File: config.mk
export PLATFORM = asap7
export DESIGN_NAME = bcd_to_binary_seq
export DESIGN_NICKNAME = d
export VERILOG_FILES = /design/src/rtl/bcd_to_binary_seq.sv
export SDC_FILE = /design/constraint.sdc
export NUM_CORES = 1
export LEC_CHECK = 0
export BUFFER_PORTS_ARGS = -buffer_cell BUFx2_ASAP7_75t_R
export CAP_MARGIN = 5
export CORE_ASPECT_RATIO = 2
export CORE_UTILIZATION = 35
export CORNER = TC
export CTS_BUF_LIST = BUFx8_ASAP7_75t_R
export DETAILED_ROUTE_END_ITERATION = 6
export HOLD_SLACK_MARGIN = 5.0
export PLACE_DENSITY = 0.53
export SETUP_SLACK_MARGIN = 2.0
export SLEW_MARGIN = 25
export SYNTH_ARGS = -nofsm -noshare
export SYNTH_HDL_FRONTEND = slang
export SYNTH_SLANG_ARGS = --single-unit
File: constraint.sdc
# times in ps, capacitances in fF
create_clock -name clk -period 540 [get_ports clk]
set_input_delay 108 -clock clk [delete_from_list [all_inputs] [get_ports clk]]
set_output_delay 108 -clock clk [all_outputs]
set_load 5 [all_outputs]
File: src/rtl/bcd_to_binary_seq.sv
// rtl/bcd_to_binary_seq.sv - sequential reverse double-dabble BCD to binary converter
// Define BCD_SIGN_EN to add sign_in and a two's complement BIN_W+1 bit result.
module bcd_to_binary_seq #(
  parameter int DIGITS = 3,
  parameter int BIN_W  = 10
) (
  input  logic                clk,
  input  logic                rst_n,
  input  logic                start,
  input  logic [4*DIGITS-1:0] bcd_in,
`ifdef BCD_SIGN_EN
  input  logic                sign_in,
  output logic [BIN_W:0]      bin_out,
`else
  output logic [BIN_W-1:0]    bin_out,
`endif
  output logic                ready,
  output logic                done,
  output logic                err
);

  localparam int BCD_W = 4 * DIGITS;
  localparam int CNT_W = $clog2(BIN_W + 1);
`ifdef BCD_SIGN_EN
  localparam int OUT_W = BIN_W + 1;
`else
  localparam int OUT_W = BIN_W;
`endif

  typedef enum logic [1:0] {S_IDLE, S_SHIFT, S_DONE} state_t;

  state_t               state_q;
  logic [BCD_W-1:0]     bcd_q;
  logic [BCD_W-1:0]     bcd_d;
  logic [BIN_W-1:0]     bin_q;
  logic [BIN_W-1:0]     bin_d;
  logic [CNT_W-1:0]     cnt_q;
  logic [OUT_W-1:0]     bin_out_q;
  logic [OUT_W-1:0]     result_d;
  logic [BCD_W+BIN_W-1:0] shifted;
  logic                 ready_q;
  logic                 done_q;
  logic                 err_q;
  logic                 in_bad;
`ifdef BCD_SIGN_EN
  logic                 sign_q;
`endif

  always_comb begin
    in_bad = 1'b0;
    for (int i = 0; i < DIGITS; i++) begin
      if (bcd_in[4*i +: 4] > 4'd9) in_bad = 1'b1;
    end
  end

  // One reverse double-dabble step: shift right, then pull any digit >= 8 back by 3.
  always_comb begin
    shifted = {bcd_q, bin_q} >> 1;
    bin_d   = shifted[BIN_W-1:0];
    bcd_d   = shifted[BIN_W +: BCD_W];
    for (int i = 0; i < DIGITS; i++) begin
      if (bcd_d[4*i +: 4] >= 4'd8) bcd_d[4*i +: 4] = bcd_d[4*i +: 4] - 4'd3;
    end
  end

`ifdef BCD_SIGN_EN
  assign result_d = sign_q ? -{1'b0, bin_d} : {1'b0, bin_d};
`else
  assign result_d = bin_d;
`endif

  always_ff @(posedge clk) begin
    if (!rst_n) begin
      state_q   <= S_IDLE;
      bcd_q     <= '0;
      bin_q     <= '0;
      cnt_q     <= '0;
      bin_out_q <= '0;
      ready_q   <= 1'b1;
      done_q    <= 1'b0;
      err_q     <= 1'b0;
`ifdef BCD_SIGN_EN
      sign_q    <= 1'b0;
`endif
    end else begin
      case (state_q)
        S_IDLE: begin
          if (start) begin
            ready_q <= 1'b0;
            if (in_bad) begin
              state_q   <= S_DONE;
              done_q    <= 1'b1;
              err_q     <= 1'b1;
              bin_out_q <= '0;
            end else begin
              state_q <= S_SHIFT;
              bcd_q   <= bcd_in;
              bin_q   <= '0;
              cnt_q   <= '0;
`ifdef BCD_SIGN_EN
              sign_q  <= sign_in;
`endif
            end
          end
        end
        S_SHIFT: begin
          bcd_q <= bcd_d;
          bin_q <= bin_d;
          cnt_q <= cnt_q + CNT_W'(1);
          // Previous result stays visible until this edge replaces it.
          if (cnt_q == CNT_W'(BIN_W - 1)) begin
            state_q   <= S_DONE;
            done_q    <= 1'b1;
            err_q     <= 1'b0;
            bin_out_q <= result_d;
          end
        end
        S_DONE: begin
          state_q <= S_IDLE;
          done_q  <= 1'b0;
          ready_q <= 1'b1;
        end
        default: state_q <= S_IDLE;
      endcase
    end
  end

  assign ready   = ready_q;
  assign done    = done_q;
  assign err     = err_q;
  assign bin_out = bin_out_q;

endmodule
Yosys cells after proc, flatten, opt, wreduce, memory -nomap -nowiden

Cells that the tools add are included.

Register bits after elaboration: 41
Input port bits: 15
Word-level logic and storage cells: 65

$add $sub $neg: 4
Order comparisons: 6
Equal/unequal tests: 7
Muxes and demuxes: 31
Reduce and logical (&&, ||, !) cells: 9

Operator list:

| operator            | count |
|---|---|
| $mux 10             | 5 |
| $pmux 10 s2         | 2 |
| $mux 12             | 2 |
| $pmux 12 s2         | 1 |
| $mux 4              | 5 |
| $gt 4x4->1 const B  | 3 |
| $ge 4x4->1 const B  | 2 |
| $mux 1              | 8 |
| $ne 2x2->1 const B  | 4 |
| $pmux 4 s2          | 1 |
| $reduce_and 4->1    | 2 |
| $sub 4x2->4 const B | 2 |
| $mux 2              | 3 |
| $add 4x1->4 const B | 1 |
| $eq 4x4->1 const B  | 1 |
| $ge 3x4->1 const B  | 1 |
| $pmux 1 s2          | 2 |
| $pmux 2 s2          | 1 |
| $reduce_and 2->1    | 2 |
| $reduce_bool 2->1   | 2 |
| $sub 3x2->4 const B | 1 |
| $pmux 1 s3          | 1 |
| $reduce_and 3->1    | 1 |
| $reduce_bool 3->1   | 1 |
| other kinds (3)     | 3 |

Depth between registers and ports, before layout

Gate-level depths: netlist (run 1).

Depth in word-level cells: 7
Depth in mapped cells: 6
Depth with buffers taken out: 4

Worst setup path before layout (run 1)

Ideal clock, no wire load.

Kind: input-to-reg
Start point: input port bcd_in[5]
End point: register bin_q[1]
Data arrival time: 264.6 ps
Required time: 533.5 ps
Slack: 268.8 ps
Stages: 5
Path buffers: 1
Path through: OA21x2 OR4x2 AND2x4 BUFx12f AO32x2

Word-level cells in the longest chain between the ends: 5

Ends and longest elaborated chain:

| what                       | line | source |
|---|---|---|
| start, declared            | 10   | `input logic [4*DIGITS-1:0] bcd_in,` |
| $gt 4x4->1                 | 52   | `if (bcd_in[4*i +: 4] > 4'd9) in_bad = 1'b1;` |
| $mux 1 (2 in a row)        | 52   |  |
| $ne 2x2->1 (no line)       | n/a  |  |
| $reduce_and 3->1 (no line) | n/a  |  |
| end signal, assigned       | 108  | `bin_q <= bin_d;` |
| end, declared              | 35   | `logic [BIN_W-1:0] bin_q;` |

No other way between the ends.
A chain may end at the register's enable or synchronous reset.

==> reports/results.tsv, run 1 <==
metric	value	unit
nets	244	
critical path required time	572	ps
number of setup buffers added after CTS	0	
Clk Latency, worst-skew pair	48	ps
most common cell in the netlist	DFFHQNx1	
Initial Utilization	35.6	%
min Tclk post-route	272	ps
first-pass GRT wire length	874	um
Post-DP HPWL	403	um
Congestion Overflow GR	0	
share of post-route cells with drive strength above 1	33.5	%
Worst R2R Path Depth	4	
setup slack, reg-to-reg	280	ps
most common library cells after synthesis	DFFHQNx1 (40), INVx1 (35), AO21x1 (13)	
Hold Path Sink	bin_out[0]	
DIE WIDTH	8.29	um
Worst Hold Path Cells	1	
PwrDens	5890	nW/um^2
final slew viol count	0	
Vias/cell	5.80	
drt initial violations	33	
Syn. warnings	1	
WL M2	183	um
# resized after CTS	0	
Final ANT Viol Nets	0	
I/O Buffers	27	
1st-pass router iterations	3	
Slew HR	67.1	%
unrepaired setup endpoints after global routing	no	
Total GRT Usage	5.82	%
Setup crit end kind	flop	
share of synthesized flip-flops with an asynchronous set or reset	0	%
Max H-tree Level	2	
CTS Buf Count	5	
wire length per cell	1.67	um
core footprint	77.8	sq um
clock sink total	40	
Remaining DRCs	0	
r2r endpoint	cnt_q[1]	
Post-Route Skew	2.56	ps
Synth area leaders	DFFHQNx1 (42%), INVx1 (5.5%), OAI22x1 (5.3%)	
largest net degree at the start of global routing	30	
CP max FO	29	
fmax	3670	MHz
M3 wire len	303	um
Post-Syn Area	27.7	sq um
ys flop type	DFFHQNx1	
max cap viols	0	
crit share post-route	50.4	%
Worst R2R Start	state_q[0]	
setup ws final	268	ps
Area growth syn-to-layout	17.2	%
WL M4	36	um
layout filler cell count	433	
total wire length	539	um
top-area cell type share of the netlist area	42.1	%
chip height	14.6	um
Worst VDD drop	1.68	mV
Mapped Nets	221	
vias in the first global route	1833	
row count	46	
antenna diode count	0	
setup violators final	0	
Yosys top cell by area	DFFHQNx1	
# IOs	28	
Clock Root Buffer	BUFx8	
Yosys cell types	33	
Clock Path Buffers	2	
synthesized flop and latch total	40	
Final Hold Fails	0	
CTS tree	done	
CP arrival	304	ps
global placer's final weighted congestion	0.492	
Clk pin slew, worst setup/hold paths	16	ps
Setup CP Type	primary input to flop	
Post-Synthesis Cells	206	
Worst-Margin Slew	105	ps
sequential area share after synthesis	42.1	%
Mean Syn Cell Area	0.135	sq um
setup tns final	0	ps
Die ar.	121	sq um
pre-CTS setup slack	215	ps
Hold Crit Class	flop to flop	
Via Count	1866	
worst hold path startpoint	bin_q[1]	
hold_buf cts	0	
Worst setup SP type	primary input	
P_leak	0.0268	uW
status	complete, no violations	
[state kept, by name, summed over array words and instances, names as in the netlist]
register,count
bcd_q,12
bin_out,10
bin_q,9
cnt_q,4
state_q,2
done,1
err,1
ready,1
[area by class of cell]
class	instances	area [sq um]	share of cell area (%)
Clock buffer	6	1.05	3.23
Timing Repair Buffer	27	1.97	6.05
Clock inverter	2	0.117	0.359
Multi-Input combinational cell	120	13.5	41.5
Tap cell	92	2.68	8.25
Inverter	35	1.53	4.71
Sequential cell	40	11.7	35.9
[critical path, stage by stage]
cell and delay [ps]:
BUFx2 51, INVx1 62, AO211x2 58, OAI22x1 21
[cells in the final DEF, fill, tap and decap left out, types with 3 or more instances in the layout]
cell type | netlist | routed
AND3x1 | 10 | 10
AO32x1 | 6 | 6
BUFx8 | 0 | 6
AO32x2 | 3 | 3
NAND2x1 | 3 | 3
AO21x1 | 13 | 13
BUFx2 | 7 | 27
OAI21x1 | 7 | 7
OA211x2 | 9 | 9
DFFHQNx1 | 40 | 40
OR3x1 | 10 | 10
AND2x2 | 8 | 8
AOI221x1 | 4 | 4
NOR2x1 | 9 | 9
OAI22x1 | 10 | 10
OA21x2 | 8 | 8
INVx1 | 35 | 35
[how the worst max path moves through the flow]
| stage | slack [ps] | cells after the start | from | to |
|---|---|---|---|---|
| after floorplan | 269 | 5 | bcd_in[5] | bin_q[1] |
| after global placement | 221 | 4 | rst_n | bin_out[0] |
| after detailed placement | 215 | 4 | rst_n | bin_out[0] |
| after CTS | 267 | 4 | rst_n | bin_out[9] |
| after global routing | 258 | 4 | rst_n | bin_out[3] |
| final | 268 | 4 | rst_n | bin_out[3] |
[where the power goes]
part,internal (uW),leakage (uW),switching (uW)
Sequential,92.9,0.00883,4.36
Combinational,11.5,0.0164,13.8
Clock,38.6,0.00153,30.2
Total,143,0.0268,48.4
[per-layer routing]
| metal | GRT usage [%] | up-vias | part of all wire (%) |
|---|---|---|---|
| M7 | 0 | - | 0 |
| M1 | - | 772 | - |
| M3 | 13.3 | 78 | 56 |
| M6 | 0 | 0 | 0 |
| M4 | 1.91 | 15 | 6.7 |
| M2 | 10.7 | 1001 | 34 |
| M5 | 2.06 | 0 | 2.8 |
[cells by family after synthesis]
family | count (synthesis) | synth area share, %
flip-flops | 40 | 42.1
XOR/XNOR | 3 | 1.74
AO/OA/AOI/OAI | 67 | 30.2
AND/OR/NAND/NOR | 50 | 16.7
buffers and inverters | 46 | 9.25
[stage by stage]
| stage | area [sq um] | std cells | hold WS [ps] | util (%) | total power [uW] |
|---|---|---|---|---|---|
| 2_1_floorplan | 27.7 | 206 | 51.1 | - | 122 |
| 3_3_place_gp | 31.3 | 314 | 52.4 | 40.3 | 126 |
| 3_5_place_dp | 31.3 | 314 | 52.2 | 40.3 | 126 |
| 4_1_cts | 32.5 | 322 | 50.7 | 41.8 | 193 |
| 5_1_grt | 32.5 | 322 | 52.4 | 41.8 | 197 |
| 6_report | 32.5 | 322 | 50.9 | 41.8 | 191 |
(Power assumes the default switching activity.)
==> run 2, diff against run 1 <==
--- a/config.mk
+++ b/config.mk
@@ -5,6 +5,7 @@
 export SDC_FILE = /design/constraint.sdc
 export NUM_CORES = 1
 export LEC_CHECK = 0
+export ABC_AREA = 1
 export BUFFER_PORTS_ARGS = -buffer_cell BUFx2_ASAP7_75t_R
 export CAP_MARGIN = 5
 export CORE_ASPECT_RATIO = 2
@@ -13,7 +14,7 @@
 export CTS_BUF_LIST = BUFx8_ASAP7_75t_R
 export DETAILED_ROUTE_END_ITERATION = 6
 export HOLD_SLACK_MARGIN = 5.0
-export PLACE_DENSITY = 0.53
+export PLACE_DENSITY = 0.54
 export SETUP_SLACK_MARGIN = 2.0
 export SLEW_MARGIN = 25
 export SYNTH_ARGS = -nofsm -noshare
==> constraint.sdc (replaced) <==
# times in ps, capacitances in fF
create_clock -name clk -period 240 [get_ports clk]
set_input_delay 48 -clock clk [delete_from_list [all_inputs] [get_ports clk]]
set_output_delay 48 -clock clk [all_outputs]
set_load 5 [all_outputs]
==> run 2 against run 1 <==
Against the previous run: non-clock buffer count rose by 19; clock-buffer cell count fell by 1; critical path type is now flop to flop; clock power rose by 110%; synthesized area rose by 28%; largest power group unchanged; first-iteration DRC count fell by 21%.
==> reports/results.tsv, run 2 <==
metric	value	unit	change
M4 global-route usage	1.71	%	was 1.91%
Seq pwr share	45.6	%	was 50.8%
setup slack, reg-to-reg	12	ps	was 280 ps
max cap viols	0		unchanged
synthesized flop and latch total	40		unchanged
sequential area share after synthesis	32.9	%	was 42.1%
Worst R2R Start	state_q[1]		was state_q[0]
Worst VDD drop	3.08	mV	was 1.68 mV
setup tns final	0	ps	unchanged
row count	52		was 46
WL M4	29	um	was 36 um
Congestion Overflow GR	0		unchanged
clock sink total	40		unchanged
Remaining DRCs	0		unchanged
P_leak	0.0356	uW	was 0.0268 uW
Worst Hold Path Cells	3		was 1
global placer's final weighted congestion	0.502		was 0.492
Worst-Margin Slew	82.2	ps	was 105 ps
I/O Buffers	27		unchanged
Final Hold Fails	0		unchanged
clock power share	30.5	%	was 36.0%
drt initial violations	26		was 33
Post-Layout Cell Count	431		was 322
r2r endpoint	bin_out[4]		was cnt_q[1]
core footprint	99.3	sq um	was 77.8 sq um
DIE WIDTH	9.12	um	was 8.29 um
Via Count	2262		was 1866
Switching Power	150	uW	was 48.4 uW
chip height	16.2	um	was 14.6 um
CTS Buf Count	5		unchanged
# IOs	28		unchanged
Syn. warnings	1		unchanged
area of the multi-input gates	19.5	sq um	was 13.5 sq um
Die ar.	148	sq um	was 121 sq um
layout filler cell count	563		was 433
Clk Latency, worst-skew pair	48	ps	about the same
M3 wire len	381	um	was 303 um
Mean Syn Cell Area	0.123	sq um	was 0.135 sq um
Post-Syn Area	35.5	sq um	was 27.7 sq um
top-area cell type share of the netlist area	32.9	%	was 42.1%
Top reg by flops	bcd_q		unchanged
most common library cells after synthesis	INVx1 (50), OAI21x1 (41), DFFHQNx1 (40)		was DFFHQNx1 (40), INVx1 (35), AO21x1 (13)
Setup crit end kind	flop		unchanged
Hold Crit Class	primary input to flop		was flop to flop
most common cell in the netlist	INVx1		was DFFHQNx1
Clk pin slew, worst setup/hold paths	15	ps	was 16 ps
vias in the first global route	2371		was 1833
hold_buf cts	0		unchanged
fmax	4380	MHz	
CTS tree	done		unchanged
Slew HR	74.3	%	was 67.1%
placed insts	420		was 314
Hold Path Sink	bcd_q[5]		was bin_out[0]
Clock Path Buffers	2		unchanged
Setup CP Type	flop to flop		was primary input to flop
share of synthesized flip-flops with an asynchronous set or reset	0	%	unchanged
number of flip-flops under the largest register name	12		unchanged
combinational power share	24.0	%	was 13.2%
Post-Synthesis Cells	288		was 206
WL M2	199	um	was 183 um
commonest non-fill, non-tap cell in the layout	INVx1		was DFFHQNx1
Yosys cell types	26		was 33
P_int	323	uW	was 143 uW
status	complete, no violations		unchanged
total wire length	631	um	was 539 um
commonest non-fill, non-tap cells in the layout	INVx1 (47), OAI21x1 (41), AOI21x1 (39), DFFHQNx1 (39), BUFx2 (27)		was DFFHQNx1 (40), INVx1 (35), BUFx2 (27)
min Tclk post-route	228	ps	
Vias/cell	5.25		was 5.80
PwrDens	11300	nW/um^2	was 5890 nW/um^2
Synth area leaders	DFFHQNx1 (33%), OAI21x1 (13%), AOI21x1 (13%)		was DFFHQNx1 (42%), INVx1 (5.5%), OAI22x1 (5.3%)
busiest grt layer	M3		unchanged
Worst R2R Path Depth	6		was 4
share of post-route cells with drive strength above 1	24.5	%	was 33.5%
M2 usage	9.69	%	was 10.7%
Max H-tree Level	2		unchanged
critical path required time	275	ps	was 572 ps
1st-pass router iterations	3		unchanged
first-pass GRT wire length	1.07	mm	was 874 um
Register Area	11.7	sq um	about the same
final slew viol count	0		unchanged
Clock Root Buffer	BUFx8		unchanged
Area growth syn-to-layout	18.3	%	was 17.2%
Final ANT Viol Nets	0		unchanged
antenna diode count	0		unchanged
worst hold path startpoint	bcd_in[5]		was bin_q[1]
ys flop type	DFFHQNx1		unchanged
unrepaired setup endpoints after global routing	yes		was no
Total GRT Usage	5.86	%	was 5.82%
largest net degree at the start of global routing	23		was 30
nets	342		was 244
setup violators final	0		unchanged
M3 Use GR	14.4	%	was 13.3%
Mapped Nets	303		was 221
Initial Utilization	35.7	%	was 35.6%
CP max FO	7		was 29
Post-Route Skew	2.57	ps	was 2.56 ps
crit share post-route	95.1	%	
Worst setup SP type	flop		was primary input
switching part of the total	31.7	%	was 25.3%
Post-DP HPWL	502	um	was 403 um
Yosys top cell by area	DFFHQNx1		unchanged
CP arrival	263	ps	was 304 ps
wire length per cell	1.46	um	was 1.67 um
## run 2: what timing repair did
item	4_1_cts	5_1_grt
setup endpoints to repair	0	10
setup buffers	0	2
resized for setup	0	6
## run 2: power groups by stage
stage	sequential, uW	clock [uW]	combinational, uW
global placement	222	0	112
floorplan	220	0	93.3
finish	216	144	113
CTS	215	148	112
global route	216	154	120
detailed placement	222	0	112
## run 2: area by class of cell
cell class                 instances  share of cell area (%)
tap                              104                    7.23
inverter                          54                    6.01
multi-input combinational        179                    46.5
clock buffer                       5                    2.08
timing repair buffer              46                    9.90
sequential                        40                    27.8
clock inverter                     2                   0.347
timing repair inverter             1                   0.139
## run 2: cells by family (layout without fill, tap and decap cells)
kind of cell	count (synthesis)	in the layout	share of synthesized area (%)
AO/OA/AOI/OAI	98	98	31.2
XOR/XNOR	3	3	1.36
buffers and inverters	69	108	12.1
flip-flops	40	40	32.9
AND/OR/NAND/NOR	78	78	22.4
## run 2: layer usage
metal | part of all wire [%] | vias to the layer above
M1 | - | 989
M2 | 32 | 1203
M3 | 60 | 52
M4 | 4.6 | 18
M5 | 3.2 | 0
M6 | 0 | 0
M7 | 0 | -
## run 2: stage by stage
stage / power (uW) / cell area [sq um] / worst slack, ps / util (%) / hold WS (ps)
after global placement: 334 / 40.6 / 6.49 / 40.8 / 53.2
after detailed placement: 334 / 40.6 / 3.71 / 40.8 / 53.4
final: 473 / 42.0 / 11.7 / 42.2 / 23.8
after CTS: 475 / 41.6 / 7.35 / 41.9 / 23.3
after global routing: 489 / 42.0 / 2.00 / 42.2 / 24.8
after floorplan: 314 / 35.5 / 12.6 / - / 51.4
## run 2: worst max-delay path, cell delays in order (launching register included)
cell and delay (ps):
DFFHQNx2 77, NAND2x2 31, INVx4 10, AOI21x1 32, BUFx3 35, NAND3x1 13
AOI21x1 13
## run 2: worst max path at each step
stage	from	endpoint	slack [ps]	depth (start not counted)
2_1_floorplan	cnt_q[0]	bin_out[1]	13	8
4_1_cts	cnt_q[0]	bin_out[8]	7	8
5_1_grt	cnt_q[0]	bin_out[4]	2	8
3_5_place_dp	bcd_in[3]	done	4	7
6_report	state_q[1]	bin_out[4]	12	6
3_3_place_gp	bcd_in[3]	err	6	7
